This design was run with modified .lib files in place of the original ASAP7 PDK's. Gate delays, capacitances and power were changed (see the excerpt below), so these are not the results of the original ASAP7. The PDK's .lef, .gds and wire RC files are unchanged.

--- src/rtl/ultrasonic_echo_emulator.sv ---
// HC-SR04-style sensor emulator: validates trig width, waits a burst delay,
// then drives an echo pulse whose width encodes the programmed distance.
module ultrasonic_echo_emulator #(
  parameter int CLK_FREQ_HZ   = 100_000_000,
  parameter int TRIG_MIN_US   = 10,
  parameter int ECHO_DELAY_US = 500,
  parameter int US_PER_CM     = 58,
  parameter int MAX_RANGE_CM  = 400,
  parameter int TIMEOUT_US    = 38000,
  parameter int HOLDOFF_US    = 10000
) (
  input  logic        clk,
  input  logic        rst,
  input  logic        trig,
  output logic        echo,
  input  logic [15:0] distance_cm,
  input  logic        enable,
  output logic        busy,
  output logic        trig_err,
  output logic        echo_done
);

  localparam int CYC_PER_US = CLK_FREQ_HZ / 1_000_000;

  localparam logic [23:0] TRIG_MIN_C =
    24'(TRIG_MIN_US * CYC_PER_US);
  localparam logic [23:0] DELAY_C =
    24'(ECHO_DELAY_US * CYC_PER_US);
  localparam logic [23:0] CM_C =
    24'(US_PER_CM * CYC_PER_US);
  localparam logic [23:0] TIMEOUT_C =
    24'(TIMEOUT_US * CYC_PER_US);
  localparam logic [23:0] HOLD_C =
    24'(HOLDOFF_US * CYC_PER_US);
  localparam logic [15:0] MAX_C =
    16'(MAX_RANGE_CM);
  localparam logic [23:0] CNT_MAX = '1;

  typedef enum logic [2:0] {
    IDLE,
    TRIG_HI,
    DELAY,
    ECHO,
    HOLDOFF
  } state_t;

  state_t      state_q;
  logic [23:0] cnt_q;
  logic [15:0] dist_q;
  logic [23:0] len_q;
  logic        trig_s1_q;
  logic        trig_s_q;
  logic        trig_p_q;
  logic        echo_q;
  logic        busy_q;
  logic        err_q;
  logic        done_q;

  logic        trig_rise;
  logic        width_ok;
  logic        in_range;
  logic [23:0] cnt_d;
  logic [23:0] prod;
  logic [23:0] len_d;

  assign trig_rise = trig_s_q & ~trig_p_q;

  // counter value includes the edge cycle itself
  assign width_ok =
    ({1'b0, cnt_q} + 25'd1) >= {1'b0, TRIG_MIN_C};

  assign cnt_d =
    (cnt_q == CNT_MAX) ? cnt_q : cnt_q + 24'd1;

  assign in_range =
    (dist_q != 16'd0) && (dist_q <= MAX_C);

  assign prod  = 24'(dist_q) * CM_C;
  assign len_d = in_range ? prod : TIMEOUT_C;

  always_ff @(posedge clk or posedge rst) begin
    if (rst) begin
      state_q   <= IDLE;
      cnt_q     <= '0;
      dist_q    <= '0;
      len_q     <= '0;
      trig_s1_q <= 1'b0;
      trig_s_q  <= 1'b0;
      trig_p_q  <= 1'b0;
      echo_q    <= 1'b0;
      busy_q    <= 1'b0;
      err_q     <= 1'b0;
      done_q    <= 1'b0;
    end else begin
      trig_s1_q <= trig;
      trig_s_q  <= trig_s1_q;
      trig_p_q  <= trig_s_q;
      err_q     <= 1'b0;
      done_q    <= 1'b0;

      unique case (state_q)
        IDLE: begin
          busy_q <= 1'b0;
          if (trig_rise && enable) begin
            state_q <= TRIG_HI;
            cnt_q   <= '0;
          end
        end

        TRIG_HI: begin
          if (trig_s_q) begin
            cnt_q <= cnt_d;
          end else if (width_ok) begin
            dist_q  <= distance_cm;
            busy_q  <= 1'b1;
            cnt_q   <= '0;
            state_q <= DELAY;
          end else begin
            err_q   <= 1'b1;
            cnt_q   <= '0;
            state_q <= IDLE;
          end
        end

        DELAY: begin
          // multiply settles from the latched distance
          len_q <= len_d;
          if (cnt_q == DELAY_C - 24'd1) begin
            echo_q  <= 1'b1;
            cnt_q   <= '0;
            state_q <= ECHO;
          end else begin
            cnt_q <= cnt_d;
          end
        end

        ECHO: begin
          if (cnt_q == len_q - 24'd1) begin
            echo_q  <= 1'b0;
            done_q  <= 1'b1;
            cnt_q   <= '0;
            state_q <= HOLDOFF;
          end else begin
            cnt_q <= cnt_d;
          end
        end

        HOLDOFF: begin
          if (cnt_q == HOLD_C - 24'd1) begin
            busy_q  <= 1'b0;
            cnt_q   <= '0;
            state_q <= IDLE;
          end else begin
            cnt_q <= cnt_d;
          end
        end

        default: begin
          state_q <= IDLE;
          cnt_q   <= '0;
          echo_q  <= 1'b0;
          busy_q  <= 1'b0;
        end
      endcase
    end
  end

  assign echo      = echo_q;
  assign busy      = busy_q;
  assign trig_err  = err_q;
  assign echo_done = done_q;

endmodule

--- config.mk ---
export PLATFORM = asap7
export DESIGN_NAME = ultrasonic_echo_emulator
export DESIGN_NICKNAME = d
export VERILOG_FILES = /design/src/rtl/ultrasonic_echo_emulator.sv
export SDC_FILE = /design/constraint.sdc
export NUM_CORES = 1
export LEC_CHECK = 0
export BC_NLDM_LIB_FILES = /design/modified/asap7sc7p5t_AO_RVT_FF_nldm_211120.lib /design/modified/asap7sc7p5t_INVBUF_RVT_FF_nldm_220122.lib /design/modified/asap7sc7p5t_OA_RVT_FF_nldm_211120.lib /design/modified/asap7sc7p5t_SIMPLE_RVT_FF_nldm_211120.lib /design/modified/asap7sc7p5t_SEQ_RVT_FF_nldm_220123.lib
export BUFFER_PORTS_ARGS = -buffer_cell BUFx2_ASAP7_75t_R
export CAP_MARGIN = 5
export CORE_MARGIN = 0.75
export CORE_UTILIZATION = 54
export CORNER = BC
export DETAILED_ROUTE_END_ITERATION = 6
export GPL_ROUTABILITY_DRIVEN = 0
export PLACE_DENSITY_LB_ADDON = 0.05
export RECOVER_POWER = 50
export SYNTH_ARGS = -nofsm -noshare
export SYNTH_HDL_FRONTEND = slang
export SYNTH_SLANG_ARGS = --single-unit
--- constraint.sdc ---
# times in ps, capacitances in fF
create_clock -name clk -period 710 [get_ports clk]
set_input_delay 35.5 -clock clk [delete_from_list [all_inputs] [get_ports clk]]
set_output_delay 35.5 -clock clk [all_outputs]
set_load 3 [all_outputs]
--- asap7_excerpts/config.mk ---
# Excerpt of asap7/config.mk
# The design's config.mk overrides what is set with ?=.
export DONT_USE_CELLS          = *x1p*_ASAP7* *xp*_ASAP7*
export DONT_USE_CELLS          += SDF* ICG*
export IO_PLACER_H             ?= M4
export IO_PLACER_V             ?= M5
export MIN_ROUTING_LAYER       ?= M2
export MIN_CLK_ROUTING_LAYER   ?= M4
export MAX_ROUTING_LAYER       ?= M7
--- asap7_excerpts/tech.lef ---
# Excerpt of asap7/lef/asap7_tech_1x_201209.lef
LAYER M2
  TYPE ROUTING ;
  DIRECTION HORIZONTAL ;
  WIDTH 0.018 ;
  PITCH 0.045 0.036 ;
END M2
LAYER M3
  TYPE ROUTING ;
  DIRECTION VERTICAL ;
  PITCH 0.036 ;
  WIDTH 0.018 ;
END M3
LAYER M4
  TYPE ROUTING ;
  DIRECTION HORIZONTAL ;
  PITCH 0.048 ;
  WIDTH 0.024 ;
END M4
LAYER M5
  TYPE ROUTING ;
  DIRECTION VERTICAL ;
  PITCH 0.048 ;
  WIDTH 0.024 ;
END M5
LAYER M6
  TYPE ROUTING ;
  DIRECTION HORIZONTAL ;
  PITCH 0.064 ;
  WIDTH 0.032 ;
END M6
LAYER M7
  TYPE ROUTING ;
  DIRECTION VERTICAL ;
  PITCH 0.064 ;
  WIDTH 0.032 ;
  TYPE ROUTING ;
  DIRECTION VERTICAL ;
END M7
# Excerpt of asap7/lef/asap7sc7p5t_28_R_1x_220121a.lef
SITE asap7sc7p5t
  CLASS CORE ;
  SIZE 0.054 BY 0.270 ;
END asap7sc7p5t
--- asap7_excerpts/setRC.tcl ---
# Excerpt of asap7/setRC.tcl
# Resistance in kohm and capacitance in fF, per um of wire. Final timing uses extracted values instead.
set_layer_rc -layer M2 -resistance 4.62311E-02 -capacitance 1.84542E-01
set_layer_rc -layer M3 -resistance 3.63251E-02 -capacitance 1.53955E-01
set_layer_rc -layer M4 -resistance 2.03083E-02 -capacitance 1.89434E-01
set_layer_rc -layer M5 -resistance 1.93005E-02 -capacitance 1.71593E-01
set_layer_rc -layer M6 -resistance 1.18619E-02 -capacitance 1.76146E-01
set_layer_rc -layer M7 -resistance 1.25311E-02 -capacitance 1.47030E-01
set_wire_rc -signal -resistance 3.23151E-02 -capacitance 1.73323E-01
set_wire_rc -clock -resistance 5.13971E-02 -capacitance 1.44549E-01
--- asap7_excerpts/modified/cells.lib ---
/* modified .lib: these are not the original PDK's values */
/* Excerpt of the modified library that the flow read. Cells: for some kinds of gate, the type with
   the most instances after synthesis (run 1). It also covers part of the worst setup path after
   synthesis (run 1). Delay tables are given for some arcs of that path, cut to the rows and columns
   near its slews and loads. Of an arc's conditions, only those that set its delay on the path are
   kept. The other tables are samples, cut to their first index points. Units and nominal
   conditions, the same in each file, are given once. Everything else is left out. */
/* /design/modified/asap7sc7p5t_AO_RVT_FF_nldm_211120.lib (modified) */
library (asap7sc7p5t_AO_RVT_FF_nldm_211120) {
  delay_model : table_lookup;
  capacitive_load_unit (1,ff);
  leakage_power_unit : "1pW";
  time_unit : "1ps";
  voltage_unit : "1V";
  nom_voltage : 0.77;
  lu_table_template (delay_template_7x7_x1) {
    variable_1 : input_net_transition;
    variable_2 : total_output_net_capacitance;
  }
  cell (AO21x1_ASAP7_75t_R) {
    area : 0.08748;
    leakage_power () {
      value : 95.9577;
    }
    pin (Y) {
      direction : output;
      function : "(A1 * A2) + (B)";
      max_capacitance : 46.08;
    }
    pin (A1) {
      direction : input;
      capacitance : 0.74401;
      rise_capacitance : 0.74401;
      fall_capacitance : 0.733916;
    }
    pin (A2) {
      direction : input;
      capacitance : 0.761008;
      rise_capacitance : 0.761008;
      fall_capacitance : 0.760801;
    }
    pin (B) {
      direction : input;
      capacitance : 0.761356;
      rise_capacitance : 0.752182;
      fall_capacitance : 0.761356;
    }
  }
  cell (AOI211x1_ASAP7_75t_R) {
    area : 0.17496;
    pin (Y) {
      direction : output;
      function : "(!A1 * !B * !C) + (!A2 * !B * !C)";
      max_capacitance : 46.08;
      timing () {
        related_pin : "B";
        timing_sense : negative_unate;
        timing_type : combinational;
        when : "(!A1 * A2 * !C)";
        cell_rise (delay_template_7x7_x1) {
          index_1 ("10, 20, 40");
          index_2 ("1.44, 2.88");
          values ( \
            "14.361, 20.3264", \
            "16.7602, 22.8559", \
            "20.2919, 27.4123" \
          );
        }
      }
    }
    pin (A1) {
      direction : input;
      capacitance : 1.09892;
      rise_capacitance : 1.08852;
      fall_capacitance : 1.09892;
    }
    pin (A2) {
      direction : input;
      capacitance : 1.1964;
      rise_capacitance : 1.17742;
      fall_capacitance : 1.1964;
    }
    pin (B) {
      direction : input;
      capacitance : 1.17009;
      rise_capacitance : 1.15051;
      fall_capacitance : 1.17009;
    }
    pin (C) {
      direction : input;
      capacitance : 1.27162;
      rise_capacitance : 1.27162;
      fall_capacitance : 1.26964;
    }
  }
}
/* /design/modified/asap7sc7p5t_INVBUF_RVT_FF_nldm_220122.lib (modified) */
library (asap7sc7p5t_INVBUF_RVT_FF_nldm_211120) {
  lu_table_template (delay_template_7x7_x1) {
    variable_1 : input_net_transition;
    variable_2 : total_output_net_capacitance;
  }
  cell (BUFx2_ASAP7_75t_R) {
    area : 0.0729;
    leakage_power () {
      value : 79.1505;
    }
    pin (Y) {
      direction : output;
      function : "A";
      max_capacitance : 92.16;
    }
    pin (A) {
      direction : input;
      capacitance : 0.577042;
      rise_capacitance : 0.577042;
      fall_capacitance : 0.576706;
    }
  }
  cell (BUFx4f_ASAP7_75t_R) {
    area : 0.11664;
    pin (Y) {
      direction : output;
      function : "A";
      max_capacitance : 184.32;
      timing () {
        related_pin : "A";
        timing_sense : positive_unate;
        timing_type : combinational;
        cell_fall (delay_template_7x7_x1) {
          index_1 ("20, 40, 80");
          index_2 ("5.76, 11.52");
          values ( \
            "20.503, 24.4369", \
            "25.4014, 29.4529", \
            "32.2325, 36.4738" \
          );
        }
      }
    }
    pin (A) {
      direction : input;
      capacitance : 1.08995;
      rise_capacitance : 1.08995;
      fall_capacitance : 1.08939;
    }
  }
  cell (INVx1_ASAP7_75t_R) {
    area : 0.04374;
    leakage_power () {
      value : 38.4871;
    }
    pin (Y) {
      direction : output;
      function : "!A";
      max_capacitance : 46.08;
      timing () {
        related_pin : "A";
        timing_sense : negative_unate;
        timing_type : combinational;
        cell_rise (delay_template_7x7_x1) {
          index_1 ("20, 40");
          index_2 ("1.44, 2.88");
          values ( \
            "7.97267, 11.0913", \
            "10.6165, 14.7941" \
          );
        }
      }
    }
    pin (A) {
      direction : input;
      capacitance : 0.656367;
      rise_capacitance : 0.656331;
      fall_capacitance : 0.656367;
    }
  }
}
/* /design/modified/asap7sc7p5t_OA_RVT_FF_nldm_211120.lib (modified) */
library (asap7sc7p5t_OA_RVT_FF_nldm_211120) {
  lu_table_template (delay_template_7x7_x1) {
    variable_1 : input_net_transition;
    variable_2 : total_output_net_capacitance;
  }
  cell (OA21x2_ASAP7_75t_R) {
    area : 0.10206;
    leakage_power () {
      value : 84.059;
    }
    pin (Y) {
      direction : output;
      function : "(A1 * B) + (A2 * B)";
      max_capacitance : 92.16;
    }
    pin (A1) {
      direction : input;
      capacitance : 0.797681;
      rise_capacitance : 0.787055;
      fall_capacitance : 0.797681;
    }
    pin (A2) {
      direction : input;
      capacitance : 0.836552;
      rise_capacitance : 0.836552;
      fall_capacitance : 0.836463;
    }
    pin (B) {
      direction : input;
      capacitance : 0.820854;
      rise_capacitance : 0.820854;
      fall_capacitance : 0.811735;
    }
  }
  cell (OA31x2_ASAP7_75t_R) {
    area : 0.2187;
    pin (Y) {
      direction : output;
      function : "(A1 * B1) + (A2 * B1) + (A3 * B1)";
      max_capacitance : 92.16;
      timing () {
        related_pin : "A3";
        timing_sense : positive_unate;
        timing_type : combinational;
        cell_rise (delay_template_7x7_x1) {
          index_1 ("20, 40");
          index_2 ("1.44, 2.88");
          values ( \
            "21.7849, 24.393", \
            "26.0228, 28.6769" \
          );
        }
      }
    }
    pin (A1) {
      direction : input;
      capacitance : 1.26015;
      rise_capacitance : 1.23676;
      fall_capacitance : 1.26015;
    }
    pin (A2) {
      direction : input;
      capacitance : 1.2657;
      rise_capacitance : 1.24518;
      fall_capacitance : 1.2657;
    }
    pin (A3) {
      direction : input;
      capacitance : 1.49471;
      rise_capacitance : 1.49471;
      fall_capacitance : 1.49266;
    }
    pin (B1) {
      direction : input;
      capacitance : 0.717452;
      rise_capacitance : 0.717452;
      fall_capacitance : 0.707746;
    }
  }
}
/* /design/modified/asap7sc7p5t_SIMPLE_RVT_FF_nldm_211120.lib (modified) */
library (asap7sc7p5t_SIMPLE_RVT_FF_nldm_250407) {
  lu_table_template (delay_template_7x7) {
    variable_1 : input_net_transition;
    variable_2 : total_output_net_capacitance;
  }
  power_lut_template (power_template_7x7) {
    variable_1 : input_transition_time;
    variable_2 : total_output_net_capacitance;
  }
  cell (AND4x1_ASAP7_75t_R) {
    area : 0.10206;
    cell_leakage_power : 57.1981;
    leakage_power () {
      value : 57.1981;
    }
    pin (Y) {
      direction : output;
      function : "(A * B * C * D)";
      max_capacitance : 46.08;
      timing () {
        related_pin : "A";
        timing_sense : positive_unate;
        timing_type : combinational;
        cell_rise (delay_template_7x7) {
          index_1 ("5, 10");
          index_2 ("0.72, 1.44");
          values ( \
            "21.5088, 24.7691", \
            "22.8168, 26.0758" \
          );
        }
      }
    }
    pin (A) {
      direction : input;
      capacitance : 0.69047;
      rise_capacitance : 0.689207;
      fall_capacitance : 0.69047;
    }
    pin (B) {
      direction : input;
      capacitance : 0.644552;
      rise_capacitance : 0.644552;
      fall_capacitance : 0.633482;
    }
    pin (C) {
      direction : input;
      capacitance : 0.642717;
      rise_capacitance : 0.642717;
      fall_capacitance : 0.630664;
    }
    pin (D) {
      direction : input;
      capacitance : 0.661559;
      rise_capacitance : 0.661559;
      fall_capacitance : 0.64874;
    }
  }
  cell (FAx1_ASAP7_75t_R) {
    area : 0.20412;
    cell_leakage_power : 167.244;
    leakage_power () {
      value : 167.244;
    }
    pin (CON) {
      direction : output;
      function : "(!A * !B) + (!A * !CI) + (!B * !CI)";
      max_capacitance : 46.08;
      internal_power () {
        related_pin : "CI";
        rise_power (power_template_7x7) {
          index_1 ("5, 10, 20");
          index_2 ("0.72, 1.44");
          values ( \
            "0.631452, 0.6358", \
            "0.622159, 0.628979", \
            "0.607537, 0.617484" \
          );
        }
      }
    }
    pin (SN) {
      direction : output;
      function : "(A * B * !CI) + (A * !B * CI) + (!A * B * CI) + (!A * !B * !CI)";
      max_capacitance : 46.08;
    }
    pin (A) {
      direction : input;
      capacitance : 2.10458;
      rise_capacitance : 2.10458;
      fall_capacitance : 2.10264;
    }
    pin (B) {
      direction : input;
      capacitance : 2.30924;
      rise_capacitance : 2.30587;
      fall_capacitance : 2.30924;
    }
    pin (CI) {
      direction : input;
      capacitance : 1.70083;
      rise_capacitance : 1.69851;
      fall_capacitance : 1.70083;
    }
  }
  cell (MAJx2_ASAP7_75t_R) {
    area : 0.13122;
    pin (Y) {
      direction : output;
      function : "(A * B) + (A * C) + (B * C)";
      max_capacitance : 92.16;
      timing () {
        related_pin : "B";
        timing_sense : positive_unate;
        timing_type : combinational;
        when : "(A * !C)";
        cell_fall (delay_template_7x7) {
          index_1 ("10, 20");
          index_2 ("1.44, 2.88");
          values ( \
            "21.5355, 24.0188", \
            "24.4005, 26.8782" \
          );
        }
      }
    }
    pin (A) {
      direction : input;
      capacitance : 0.679892;
      rise_capacitance : 0.679892;
      fall_capacitance : 0.679576;
    }
    pin (B) {
      direction : input;
      capacitance : 1.28822;
      rise_capacitance : 1.27684;
      fall_capacitance : 1.28822;
    }
    pin (C) {
      direction : input;
      capacitance : 1.10937;
      rise_capacitance : 1.10675;
      fall_capacitance : 1.10937;
    }
  }
  cell (NAND2x1_ASAP7_75t_R) {
    area : 0.08748;
    cell_leakage_power : 76.6739;
    leakage_power () {
      value : 76.6739;
    }
    pin (Y) {
      direction : output;
      function : "(!A) + (!B)";
      max_capacitance : 46.08;
      timing () {
        related_pin : "A";
        timing_sense : negative_unate;
        timing_type : combinational;
        cell_rise (delay_template_7x7) {
          index_1 ("5, 10, 20");
          index_2 ("0.72, 1.44, 2.88");
          values ( \
            "4.80806, 6.04946, 8.46257", \
            "5.82427, 7.07308, 9.50262", \
            "7.62247, 9.10836, 11.6337" \
          );
        }
      }
    }
    pin (A) {
      direction : input;
      capacitance : 1.35951;
      rise_capacitance : 1.35951;
      fall_capacitance : 1.31709;
    }
    pin (B) {
      direction : input;
      capacitance : 1.36149;
      rise_capacitance : 1.35946;
      fall_capacitance : 1.36149;
    }
  }
  cell (NOR2x1_ASAP7_75t_R) {
    area : 0.08748;
    cell_leakage_power : 46.7904;
    leakage_power () {
      value : 46.7904;
    }
    pin (Y) {
      direction : output;
      function : "(!A * !B)";
      max_capacitance : 46.08;
      timing () {
        related_pin : "A";
        timing_sense : negative_unate;
        timing_type : combinational;
        cell_rise (delay_template_7x7) {
          index_1 ("5, 10");
          index_2 ("0.72, 1.44, 2.88");
          values ( \
            "6.93307, 8.86336, 12.6387", \
            "8.1784, 10.1703, 13.9646" \
          );
        }
      }
    }
    pin (A) {
      direction : input;
      capacitance : 1.37269;
      rise_capacitance : 1.32647;
      fall_capacitance : 1.37269;
    }
    pin (B) {
      direction : input;
      capacitance : 1.39128;
      rise_capacitance : 1.39128;
      fall_capacitance : 1.38881;
    }
  }
  cell (OR3x1_ASAP7_75t_R) {
    area : 0.08748;
    cell_leakage_power : 50.9647;
    leakage_power () {
      value : 50.9647;
    }
    pin (Y) {
      direction : output;
      function : "(A) + (B) + (C)";
      max_capacitance : 46.08;
      timing () {
        related_pin : "B";
        timing_sense : positive_unate;
        timing_type : combinational;
        cell_fall (delay_template_7x7) {
          index_1 ("10, 20");
          index_2 ("1.44, 2.88, 5.76");
          values ( \
            "23.2893, 27.6274, 35.1717", \
            "25.5311, 29.8786, 37.423" \
          );
        }
      }
    }
    pin (A) {
      direction : input;
      capacitance : 0.77136;
      rise_capacitance : 0.77136;
      fall_capacitance : 0.769911;
    }
    pin (B) {
      direction : input;
      capacitance : 0.723561;
      rise_capacitance : 0.709723;
      fall_capacitance : 0.723561;
    }
    pin (C) {
      direction : input;
      capacitance : 0.762596;
      rise_capacitance : 0.747132;
      fall_capacitance : 0.762596;
    }
  }
  cell (TIEHIx1_ASAP7_75t_R) {
    area : 0.04374;
    cell_leakage_power : 0.743768;
    leakage_power () {
      value : 0.743768;
    }
    pin (H) {
      direction : output;
      function : "1";
    }
  }
  cell (XNOR2x2_ASAP7_75t_R) {
    area : 0.16038;
    cell_leakage_power : 123.492;
    leakage_power () {
      value : 123.492;
    }
    pin (Y) {
      direction : output;
      function : "(A * B) + (!A * !B)";
      max_capacitance : 92.16;
      internal_power () {
        related_pin : "B";
        rise_power (power_template_7x7) {
          index_1 ("5, 10, 20");
          index_2 ("1.44, 2.88, 5.76");
          values ( \
            "1.37095, 1.39258, 1.41094", \
            "1.35785, 1.37819, 1.39768", \
            "1.34991, 1.37066, 1.39033" \
          );
        }
      }
    }
    pin (A) {
      direction : input;
      capacitance : 1.38527;
      rise_capacitance : 1.37706;
      fall_capacitance : 1.38527;
    }
    pin (B) {
      direction : input;
      capacitance : 1.29836;
      rise_capacitance : 1.29836;
      fall_capacitance : 1.17532;
    }
  }
  cell (XOR2x2_ASAP7_75t_R) {
    area : 0.16038;
    pin (Y) {
      direction : output;
      function : "(A * !B) + (!A * B)";
      max_capacitance : 92.16;
      timing () {
        related_pin : "A";
        timing_sense : non_unate;
        timing_type : combinational;
        cell_rise (delay_template_7x7) {
          index_1 ("10, 20");
          index_2 ("2.88, 5.76");
          values ( \
            "28.6965, 33.346", \
            "31.3954, 36.0479" \
          );
        }
      }
    }
    pin (A) {
      direction : input;
      capacitance : 1.27466;
      rise_capacitance : 1.17596;
      fall_capacitance : 1.27466;
    }
    pin (B) {
      direction : input;
      capacitance : 1.38463;
      rise_capacitance : 1.38463;
      fall_capacitance : 1.37626;
    }
  }
}
/* /design/modified/asap7sc7p5t_SEQ_RVT_FF_nldm_220123.lib (modified) */
library (asap7sc7p5t_SEQ_RVT_FF_nldm_220123) {
  lu_table_template (delay_template_7x7) {
    variable_1 : input_net_transition;
    variable_2 : total_output_net_capacitance;
  }
  power_lut_template (passive_power_template_7x1) {
    variable_1 : input_transition_time;
  }
  cell (DFFASRHQNx1_ASAP7_75t_R) {
    area : 0.37908;
    leakage_power () {
      value : 211.645;
    }
    pin (QN) {
      direction : output;
      function : "IQN";
      max_capacitance : 46.08;
      timing () {
        related_pin : "CLK";
        timing_sense : non_unate;
        timing_type : rising_edge;
        cell_fall (delay_template_7x7) {
          index_1 ("5, 10, 20");
          index_2 ("5.76, 11.52");
          values ( \
            "62.5928, 79.8375", \
            "64.2966, 81.5407", \
            "67.4103, 84.6514" \
          );
        }
      }
    }
    pin (CLK) {
      direction : input;
      capacitance : 0.623908;
      rise_capacitance : 0.623908;
      fall_capacitance : 0.623668;
      internal_power () {
        when : "(!D * !RESETN * !SETN * !QN)";
        rise_power (passive_power_template_7x1) {
          index_1 ("5, 10, 20");
          values ( \
            "0.38133, 0.375812, 0.370468" \
          );
        }
      }
    }
    pin (D) {
      direction : input;
      capacitance : 0.773052;
      rise_capacitance : 0.773052;
      fall_capacitance : 0.769434;
    }
    pin (RESETN) {
      direction : input;
      capacitance : 0.995607;
      rise_capacitance : 0.995607;
      fall_capacitance : 0.992376;
    }
    pin (SETN) {
      direction : input;
      capacitance : 1.44393;
      rise_capacitance : 1.44102;
      fall_capacitance : 1.44393;
    }
    ff (IQN,IQNN) {
      clear : "!SETN";
      clocked_on : "CLK";
      next_state : "!D";
      preset : "!RESETN";
    }
  }
}
# results with the modified .lib
### Yosys cells after proc, flatten, opt, wreduce, memory -nomap -nowiden

Cells that the tools add are included.

| word-level totals | value |
|---|---|
| logic and storage cells | 73 |
| input bits | 20 |
| bits in registers | 74 |

| operators by class | value |
|---|---|
| multiply operators | 1 |
| bitwise operators | 5 |
| multiplexer cells | 27 |
| equality and inequality tests | 14 |
| add/sub/neg operators | 3 |
| $lt $le $gt $ge | 2 |
| reductions and logical operators | 10 |

Operator list:

| cell | count |
|---|---|
| 2-to-1 mux 24 bit | 7 |
| one-hot mux 24 bit (5 select lines) | 1 |
| adder 24 x 1 -> 25 bit, second input constant | 1 |
| >= comparator 25 x 10 -> 1 bit, second input constant | 1 |
| adder 24 x 1 -> 24 bit, second input constant | 1 |
| equality test 24 x 16 -> 1 bit, second input constant | 1 |
| equality test 24 x 20 -> 1 bit, second input constant | 1 |
| equality test 24 bit | 1 |
| equality test 24 bit, second input constant | 1 |
| subtractor 24 x 1 -> 24 bit, second input constant | 1 |
| multiplier 16 x 10 -> 21 bit, second input constant | 1 |
| less-or-equal comparator 16 x 9 -> 1 bit, second input constant | 1 |
| nonzero test 16 bit | 1 |
| 2-to-1 mux 3 bit | 5 |
| one-hot mux 3 bit (5 select lines) | 1 |
| != test 2 bit, second input constant | 6 |
| 2-to-1 mux 1 bit | 10 |
| equality test 3 x 2 -> 1 bit, second input constant | 2 |
| one-hot mux 1 bit (3 select lines) | 2 |
| AND reduction 3 bit | 2 |
| AND reduction 5 bit | 1 |
| NOT 1 bit | 4 |
| AND reduction 4 bit | 1 |
| equality test 3 x 1 -> 1 bit, second input constant | 1 |
| 7 further kinds | 8 |

### Depth between registers and ports, before layout

Gate-level depths: netlist (run 1).

| depth | value |
|---|---|
| depth in word-level cells | 5 |
| gate-level depth with buffers | 20 |

### Worst setup path before layout (run 1)

No wires, ideal clock.

| path | value |
|---|---|
| kind | flip-flop to flip-flop |
| start point | reg dist_q[4] |
| end point | reg len_q[21] |
| clock period less this slack | 531.3 ps |
| arrival time | 514.9 ps |
| library setup time | 16.4 ps |
| path slack | 178.7 ps |
| stages on the path, launching flop included | 16 |
| cell sequence | DFFASRHQNx1 -> BUFx4f -> XOR2x2 -> FAx1 -> FAx1 -> FAx1 -> INVx1 -> FAx1 -> INVx1 -> MAJx2 -> AO221x1 -> OA211x2 -> OR3x1 -> AO221x1 -> AOI211x1 -> OA31x2 |

| on the way | value |
|---|---|
| cells in the longest elaborated chain, start to end | 3 |
| elaborated cells between the ends (all ways) | 5 |
| those cells by class | 1 x mul; 1 x order compare; 1 x mux; 2 x reduce/logical |

RTL lines:

| what | RTL line | text |
|---|---|---|
| from (decl) | 49 | `logic [15:0] dist_q;` |
| from (signal assigned) | 114 | `dist_q <= distance_cm;` |
| parallel branches: the longest is 2 deep, another holds multiplier 16 x 10 -> 21 bit | - |  |
| 2-to-1 mux 24 bit (*) | 79 | `assign len_d = in_range ? prod : TIMEOUT_C;` |
| to (signal assigned) | 127 | `len_q <= len_d;` |
| to (decl) | 50 | `logic [23:0] len_q;` |

Mark *: on every way between the ends.
A chain may end at the register's enable or synchronous reset.

### Worst setup path after layout (run 1)

Same ends and word-level chain as after synthesis.

### The excerpt's cells in the synthesized netlist (run 1)

Cells by type:

| cell type | count | total area (µm²) |
|---|---|---|
| INVx1 | 85 | 3.718 |
| XNOR2x2 | 82 | 13.151 |
| DFFASRHQNx1 | 69 | 26.157 |
| NAND2x1 | 47 | 4.112 |
| BUFx2 | 42 | 3.062 |
| FAx1 | 40 | 8.165 |
| OA21x2 | 34 | 3.470 |
| OR3x1 | 29 | 2.537 |
| NOR2x1 | 26 | 2.274 |
| AND4x1 | 23 | 2.347 |
| XOR2x2 | 22 | 3.528 |
| AO21x1 | 19 | 1.662 |
| BUFx4f | 8 | 0.933 |
| MAJx2 | 7 | 0.919 |
| OA31x2 | 3 | 0.656 |
| AOI211x1 | 2 | 0.350 |
| TIEHIx1 | 1 | 0.044 |
| types not in the excerpt (29) | 181 | 21.243 |
| total | 720 | 98.328 |

### Slew, load and delay along the worst setup path after synthesis (run 1)

No wires, ideal clock.

| start of the path | value |
|---|---|
| kind | flip-flop to flip-flop |
| launch clock arrival | 0.0 ps |

Arcs:

| cell type | arc | transitions | slew at the input (ps) | fanout | load (fF) | arc delay (ps) |
|---|---|---|---|---|---|---|
| DFFASRHQNx1 | CLK to QN | rise to fall | 0.0 | 6 | 6.48 | 63.1 |
| BUFx4f | A to Y | fall to fall | 48.6 | 10 | 9.54 | 29.6 |
| XOR2x2 | A to Y | fall to rise | 17.0 | 2 | 3.80 | 32.1 |
| FAx1 | A to SN | rise to fall | 16.5 | 1 | 2.10 | 46.2 |
| FAx1 | A to CON | fall to rise | 37.9 | 1 | 2.31 | 29.7 |
| FAx1 | CON to SN | rise to fall | 43.8 | 1 | 1.70 | 19.1 |
| FAx1 | CI to SN | fall to fall | 36.7 | 1 | 0.66 | 33.3 |
| INVx1 | A to Y | fall to rise | 24.9 | 1 | 1.70 | 9.2 |
| FAx1 | CI to SN | rise to rise | 11.3 | 5 | 4.72 | 74.2 |
| INVx1 | A to Y | rise to fall | 89.7 | 1 | 1.29 | 11.0 |
| MAJx2 | B to Y | fall to fall | 15.3 | 2 | 1.40 | 23.0 |
| AO221x1 | B2 to Y | fall to fall | 8.9 | 2 | 1.87 | 26.3 |
| OA211x2 | B to Y | fall to fall | 15.5 | 3 | 2.89 | 30.8 |
| OR3x1 | B to Y | fall to fall | 14.5 | 3 | 2.01 | 26.0 |
| AO221x1 | B1 to Y | fall to fall | 15.2 | 1 | 1.17 | 25.1 |
| AOI211x1 | B to Y | fall to rise | 12.1 | 1 | 1.49 | 15.1 |
| OA31x2 | A3 to Y | rise to rise | 22.4 | 1 | 0.77 | 21.1 |

| end of the path | value |
|---|---|
| arrival time | 514.9 ps |
| data required time | 693.6 ps |
| path slack | 178.7 ps |

# results with the modified .lib
==> results.yml, run 1 <==
outcome:
  outcome: "finished clean"
place:
  pre_cts_ws_ps: 118
  hpwl_microns: 1370
  portBuffers: 23
clock_tree:
  clock_latency_ps: 52
  cts_resized: 0
  ctsHtreeMaxLevel: 3
  cts_buffer_depth: 2
  clkTransAtPathRegs_ps: 22
  numClockSinks: 69
  root_buffer: "BUFx4"
  cts_tree: "done"
  cts_buffers: 9
logic_synthesis:
  ys_seq_area_frac: 0.266
  ys.flop_type: "DFFASRHQNx1"
  synth_top_area_cell: "DFFASRHQNx1"
  ys_warn_count: 1
  synth_area_leaders: "DFFASRHQNx1 (27%), XNOR2x2 (13%), FAx1 (8.3%)"
  synth_top_area_share: 0.266
  syn_inst: 720
  async_flop_share: 1.00
  ys_seq_elements: 69
  synth_cell_types: 46
  netlist_area_sq_um: 98.3
  avgSynthCellArea_sq_um: 0.137
power:
  leakagePower_uw: 0.0583
  power_density_nw_per_um2: 2100
  ir_drop_mv: 0.920
global_routing:
  grt_pass1_vias: 5841
  grt_max_degree: 53
  overflow: 0
  track_usage: 0.0979
  grt_pass1_wl_microns: 2860
die:
  dieArea_sq_um: 225
  placementRows: 49
  core_region_area_sq_um: 178
  initial_core_util: 0.553
  die_y_microns: 15.0
  die_x_microns: 15.0
  ioPinCount: 24
timing:
  timing.final.crit_share: 0.840
  slew_headroom: 0.315
  slew_viol_final: 0
  grt_setup_unrepaired: "no"
  setup-tns-final_ps: 0
  finalSetupViolations: 0
  fin_crit_ps: 596
  final-hold-violation-count: 0
  worstMarginPinSlew_ps: 219
  fin_ws_ps: 114
  max_freq_mhz: 1680
  finClkSkew_ps: 4.37
drt:
  vias_per_cell: 7.06
  wl_per_cell_microns: 1.99
  drt-total-wl_microns: 1740
  drt_iter0_drc: 226
  drc_errors: 0
  wl_m3_microns: 999
  m2_length_microns: 632
  first_pass_iters: 4
  vias: 6184
  drt.antenna.violating_nets: 0
  m4_length_microns: 79
final_layout:
  diodes: 0
  mostFrequentLayoutCells: "INVx1 (86), XNOR2x2 (82), DFFASRHQNx1 (69), TIEHIx1 (69), NAND2x1 (47)"
  layout-drive-gt1-share: 0.355
  layout.cells.most_common: "INVx1"
  final_nets: 833
  synthToLayoutAreaGrowth_pct: 3.96
  post-route-util: 0.575
setup_path:
  endpoint_kind: "register"
  rr_worst_depth: 14
  crit_fanout: 15
  crit_type: "reg -> reg"
  worstReg2RegStart: "dist_q[4]$_DFFE_PP0P_"
  timing.rr.end: "len_q[21]$_DFFE_PP0P_"
  required_ps: 745
  start_kind: "register"
  r2r_setup_slack_ps: 114
  arrival_ps: 632
worst_hold_path:
  holdPathStages: 3
  hold_class: "in -> reg"
  holdCritStartpoint: "trig"
  min_to: "trig_s1_q$_DFF_PP0_"
job:
  maxCapViolations: 0
-- critical path, stage by stage (launching register included) --
cell and delay (ps):
DFFASRHQNx1 99, XNOR2x2 40, INVx1 11, FAx1 49, FAx1 56, FAx1 34, INVx1 9, FAx1 105
OAI22x1 15, AO221x1 32, OA211x2 32, OR3x1 27, AO221x1 27, AOI211x1 16, OA31x2 22
-- where the power goes --
part	internal [uW]	total (uW)	switching, uW
Clock	38.2	105	66.6
Sequential	96.8	97.1	0.294
Combinational	3.75	13.0	9.17
Total	139	215	76.1
-- repair_timing --
item / CTS / global route
endpoints found under the hold margin: 34 / 0
hold buffers: 19 / 0
setup buffers: 0 / 0
-- area by class of cell --
type                       count  area, sq um
tie                           69         3.02
multi-input combinational    495         61.7
fill                         962         75.7
inverter                      85         3.72
timing repair buffer          44         3.22
tap                           98         2.86
clock buffer                   9        0.919
sequential                    69         26.2
clock inverter                 7        0.598
-- state kept, by name, summed over array words and instances, names as in the netlist --
name       cells
busy           1
cnt_q         24
dist_q        16
echo           1
echo_done      1
len_q         19
state_q        3
trig_err       1
trig_p_q       1
trig_s1_q      1
trig_s_q       1
-- cell usage after synthesis (all sizes together), types with 5 or more instances --
cell / instances
OA21: 34
OR5: 7
AND3: 19
MAJ: 7
NOR2: 26
FA: 40
AO22: 8
DFFASRHQN: 69
BUF: 70
OR3: 31
INV: 85
AND5: 5
XNOR2: 82
OR4: 16
OA211: 14
OAI21: 11
AOI22: 13
AND4: 24
OR2: 23
XOR2: 22
AO21: 19
AND2: 18
NAND2: 47
OAI22: 10
-- through the flow --
stage / total power (uW) / area [sq um] / hold slack [ps] / instances
after floorplan: 108 / 101 / 24.4 / 788
after global placement: 111 / 99.3 / 32.5 / 841
after detailed placement: 111 / 99.3 / 32.4 / 841
after CTS: 216 / 102 / 2.14 / 876
after global routing: 222 / 102 / 1.52 / 876
final: 215 / 102 / 5.11 / 876
-- routing by layer --
metal	global-route usage	vias up	part of all wire
M7	0	-	0
M6	0	0	0
M5	0.0198	0	0.019
M4	0.0167	31	0.045
M3	0.231	224	0.57
M2	0.202	3596	0.36
M1	-	2333	-
-- worst max path at each step --
stage	from	to	slack (ps)	cells after the start
detailed placement	dist_q[4]$_DFFE_PP0P_	len_q[21]$_DFFE_PP0P_	118	14
floorplan	dist_q[4]$_DFFE_PP0P_	len_q[21]$_DFFE_PP0P_	179	15
CTS	dist_q[4]$_DFFE_PP0P_	len_q[21]$_DFFE_PP0P_	111	14
global placement	dist_q[4]$_DFFE_PP0P_	len_q[21]$_DFFE_PP0P_	125	13
finish	dist_q[4]$_DFFE_PP0P_	len_q[21]$_DFFE_PP0P_	114	14
global route	dist_q[4]$_DFFE_PP0P_	len_q[21]$_DFFE_PP0P_	92	14
-- cell families (layout without fill, tap and decap cells) --
kind of cell | count (synthesis) | in the layout | share of synthesized area
flops | 69 | 69 | 0.266
simple gates | 218 | 218 | 0.209
buf+inv | 155 | 145 | 0.106
compound gates | 126 | 126 | 0.156
fa+ha+maj | 47 | 47 | 0.0924
xor+xnor | 104 | 104 | 0.170
other cells | 1 | 69 | 0.000445
Note: power is estimated with default switching activity, not from simulation.
==> run 2: changes to the inputs <==
Clock period 710 ps to 620 ps, I/O delays scaled along.
# results with the modified .lib
==> results.yml, run 2 (synthesized netlist as in run 1, its figures left out) <==
setup_path:
  required_ps: 658
  cp.buffers_inverters: 2
  start_kind: "register"
  cp_cell_sequence: "OR2x2 -> INVx1 -> FAx1 -> FAx1 -> FAx1 -> INVx1 -> FAx1 -> OAI22x1 -> AO221x1 -> OA211x2 -> OR3x1 -> AO221x1 -> AOI211x1 -> OA31x2"
  crit_type: "reg -> reg"
  crit_fanout: 9
  worst_path_largest_cell_delay_ps: 105
  arrival_ps: 614
  path_delay_family: "adder cells"
  critPathSlowestCell: "FAx1"
  endpoint_kind: "register"
  critPathMostFrequentCell: "FAx1"
drt:
  drt_iter0_drc: 121
  wl_m3_microns: 1040
  vias_per_cell: 7.11
  first_pass_iters: 4
  drt-total-wl_microns: 1790
  drt.antenna.violating_nets: 0
  m4_length_microns: 96
  wl_per_cell_microns: 1.99
  m2_length_microns: 627
  vias: 6401
  drc_errors: 0
clock_tree:
  clkTransAtPathRegs_ps: 26
  cts_buffer_depth: 2
  numClockSinks: 69
  cts_tree: "done"
  clock_latency_ps: 54
  root_buffer: "BUFx4"
  hold_buffers: 27
  cts_buffers: 9
  cts_setup_buffers: 0
  ctsHtreeMaxLevel: 3
  cts_resized: 0
timing:
  setup-tns-final_ps: 0
  max_freq_mhz: 1740
  finClkSkew_ps: 5.37
  fin_crit_ps: 575
  finalSetupViolations: 0
  timing.final.crit_share: 0.928
  final-hold-violation-count: 0
  slew_viol_final: 0
  worstMarginPinSlew_ps: 260
  slew_headroom: 0.189
  grt_setup_unrepaired: "no"
place:
  portBuffers: 23
  dp_cells: 851
  hpwl_microns: 1410
final_layout:
  largest-register: "cnt_q"
  synthToLayoutAreaGrowth_pct: 6.23
  top_regs: "cnt_q (24), len_q (19), dist_q (16)"
  diodes: 0
  layout-drive-gt1-share: 0.375
  final_nets: 857
  final_cells: 900
  layout.cells.most_common: "INVx1"
  mostFrequentLayoutCells: "INVx1 (85), XNOR2x2 (82), DFFASRHQNx1 (69), TIEHIx1 (69), BUFx2 (57)"
  largest_register_ffs: 24
  fillCellCount: 963
global_routing:
  overflow: 0
  grt_pass1_vias: 5989
  track_usage: 0.0999
  grt_pass1_wl_microns: 2910
  grt_max_degree: 57
outcome:
  outcome: "finished clean"
die:
  die_y_microns: 15.0
  die_x_microns: 15.0
  placementRows: 49
  initial_core_util: 0.553
  ioPinCount: 24
  dieArea_sq_um: 225
  core_region_area_sq_um: 178
job:
  maxCapViolations: 0
power:
  ir_drop_mv: 1.20
  leakagePower_uw: 0.0604
  power_density_nw_per_um2: 2470
  p_total_uw: 258
worst_hold_path:
  hold_class: "in -> reg"
[run 2: per-stage QoR]
| stage | utilization | worst slack, ps | hold WS (ps) | area (sq um) |
|---|---|---|---|---|
| after floorplan | - | 88.7 | 19.9 | 101 |
| after global placement | 0.563 | 62.1 | 31.7 | 100 |
| after detailed placement | 0.563 | 54.3 | 32.1 | 100 |
| after CTS | 0.585 | 46.9 | 0.0795 | 104 |
| after global routing | 0.587 | 25.9 | 0.388 | 104 |
| final | 0.587 | 44.6 | 1.70 | 104 |
[run 2: metal layers]
metal	global-route usage	part of all wire	vias up
M3	0.238	0.58	277
M2	0.202	0.35	3705
M4	0.0216	0.054	39
M7	0	0	-
M6	0	0	0
M5	0.0167	0.016	0
M1	-	-	2380
[run 2: final cells by class]
type	count	area (sq um)	area share
multi-input combinational	495	61.7	0.591
clock buffer	9	0.919	0.00879
tap	98	2.86	0.0274
tie	69	3.02	0.0289
sequential	69	26.2	0.250
clock inverter	7	0.933	0.00893
inverter	85	3.72	0.0356
timing repair buffer	68	5.12	0.0490
[run 2: power by group]
group	switching [uW]	internal [uW]	total, uW
Combinational	11.1	5.78	16.9
Clock	83.1	46.6	130
Sequential	0.345	111	111
[run 2: path summary, 6_finish.rpt]
| kind | cells past startpoint | startpoint | slack (ps) | to |
|---|---|---|---|---|
| min in group asynchronous | 4 | rst | 10 | dist_q[3]$_DFFE_PP0P_ |
| min | 3 | distance_cm[2] | 2 | dist_q[2]$_DFFE_PP0P_ |
| min reg2reg | 1 | trig_s1_q$_DFF_PP0_ | 33 | trig_s_q$_DFF_PP0_ |
| max in group asynchronous | 5 | rst | 465 | cnt_q[5]$_DFFE_PP0P_ |
| max reg2reg | 14 | dist_q[3]$_DFFE_PP0P_ | 45 | len_q[21]$_DFFE_PP0P_ |
| max | 14 | dist_q[3]$_DFFE_PP0P_ | 45 | len_q[21]$_DFFE_PP0P_ |
[run 2: worst register-to-register path, stage by stage (launching register included)]
cell and delay, ps:
DFFASRHQNx1 78, OR2x2 40, INVx1 12, FAx1 49, FAx1 58, FAx1 36
INVx1 9, FAx1 105, OAI22x1 16, AO221x1 33, OA211x2 32, OR3x1 27
AO221x1 26, AOI211x1 16, OA31x2 22
==> run 3: changes to the inputs <==
Settings changed: CORE_UTILIZATION 54 to 35.
# results with the modified .lib
==> results.yml, run 3 (synthesized netlist as in run 1, its figures left out) <==
final_layout:
  mostFrequentLayoutCells: "INVx1 (85), XNOR2x2 (82), DFFASRHQNx1 (69), TIEHIx1 (69), BUFx2 (53)"
  final_nets: 854
  layout.cells.most_common: "INVx1"
  synthToLayoutAreaGrowth_pct: 6.67
  largest-register: "cnt_q"
  fillCellCount: 1371
  multiInputGateArea_sq_um: 61.7
  largest_register_ffs: 24
  layout-drive-gt1-share: 0.373
  diodes: 0
  top_regs: "cnt_q (24), len_q (19), dist_q (16)"
  sequential_cell_area_sq_um: 26.2
die:
  dieArea_sq_um: 333
  ioPinCount: 24
  die_y_microns: 18.3
  core_region_area_sq_um: 276
  initial_core_util: 0.357
  die_x_microns: 18.3
  placementRows: 61
global_routing:
  grt_pass1_wl_microns: 3210
  track_usage: 0.0751
  grt_pass1_vias: 6125
  grt_max_degree: 70
  overflow: 0
power:
  ir_drop_mv: 0.951
  p_switching_uw: 92.5
  leakagePower_uw: 0.0604
  p_int_uw: 160
  power_density_nw_per_um2: 2410
  p_total_uw: 253
  pwr-share-comb: 0.065
  clock_power_share: 0.496
  seqPwrFrac: 0.440
  switching_share: 0.366
drt:
  vias_per_cell: 6.81
  wl_per_cell_microns: 2.20
  first_pass_iters: 3
  drt.antenna.violating_nets: 0
  drt_iter0_drc: 121
  drt-total-wl_microns: 2030
  vias: 6276
  drc_errors: 0
timing:
  slew_headroom: 0.00522
  fin_crit_ps: 570
  setup-tns-final_ps: 0
  final-hold-violation-count: 0
  grt_setup_unrepaired: "no"
  worstMarginPinSlew_ps: 318
  slew_viol_final: 0
  max_freq_mhz: 1750
  timing.final.crit_share: 0.920
  finClkSkew_ps: 5.22
  finalSetupViolations: 0
clock_tree:
  cts_buffer_depth: 2
  hold_buffers: 28
  clkTransAtPathRegs_ps: 24
  clock_latency_ps: 52
  cts_setup_buffers: 0
  cts_resized: 0
  numClockSinks: 69
  ctsHtreeMaxLevel: 3
  cts_buffers: 9
  cts_tree: "done"
  root_buffer: "BUFx4"
place:
  hpwl_microns: 1570
  portBuffers: 23
setup_path:
  arrival_ps: 606
  worst_path_largest_cell_delay_ps: 104
  critPathSlowestCell: "FAx1"
  cp_cell_sequence: "OR2x2 -> INVx1 -> FAx1 -> FAx1 -> FAx1 -> INVx1 -> FAx1 -> OAI22x1 -> AO221x1 -> OA211x2 -> OR3x1 -> AO221x1 -> AOI211x1 -> OA31x2"
  path_delay_family: "adder cells"
  cp.buffers_inverters: 2
  endpoint_kind: "register"
  crit_type: "reg -> reg"
  crit_fanout: 8
  required_ps: 656
  start_kind: "register"
  critPathMostFrequentCell: "FAx1"
job:
  maxCapViolations: 0
worst_hold_path:
  hold_class: "in -> reg"
outcome:
  outcome: "finished clean"
## run 3: changes by cell type in the layout (fill, tap and decap cells not counted)
cell / delta
BUFx2: -4
BUFx6f: +1
INVx2: +1
INVx3: +1
INVx4: +1
INVx5: -1
INVx6: -2
## run 3: path summary, 6_finish.rpt
path                                        from  slack (ps)                     end  cells after the start
max                        dist_q[1]$_DFFE_PP0P_          50   len_q[21]$_DFFE_PP0P_                     14
min                              distance_cm[15]           3  dist_q[15]$_DFFE_PP0P_                      3
max reg2reg                dist_q[1]$_DFFE_PP0P_          50   len_q[21]$_DFFE_PP0P_                     14
min reg2reg                  trig_s1_q$_DFF_PP0_          30      trig_s_q$_DFF_PP0_                      1
max in group asynchronous                    rst         493   len_q[21]$_DFFE_PP0P_                      4
min in group asynchronous                    rst          48  dist_q[13]$_DFFE_PP0P_                      4
## run 3: layout make-up
class,instances,share of cell area
clock buffers,9,0.00876
repair buffers,65,0.0474
flip-flops and latches,69,0.249
inverters,85,0.0354
tie cells,69,0.0288
clock inverters,7,0.00778
multi-input cells,495,0.589
well taps,122,0.0339
## run 3: per-stage QoR
stage	util	cells	setup slack, ps	hold slack (ps)	cell area, sq um
6_report	0.380	921	49.7	2.52	105
5_1_grt	0.380	921	27.6	0.00776	105
4_1_cts	0.380	920	46.7	0.190	105
3_5_place_dp	0.367	876	53.8	31.9	101
3_3_place_gp	0.367	876	59.2	31.8	101
2_1_floorplan	-	788	88.7	19.9	101
## run 3: metal layers
metal,wire [microns],share of wire,GRT usage
M2,779,0.38,0.158
M3,1150,0.57,0.176
M4,63,0.031,0.0115
M5,31,0.015,0.0143
M6,0,0,0
M7,0,0,0
## run 3: tightest hold or removal path: stages
cell	delay, ps
BUFx2	11
BUFx2	13
OA21x2	16
## run 3: power by group through the flow
stage	logic (uW)	registers, uW	clock network [uW]
floorplan	8.45	115	0
global placement	12.5	115	0
detailed placement	12.5	115	0
CTS	16.4	111	130
global route	17.4	111	135
finish	16.3	111	125
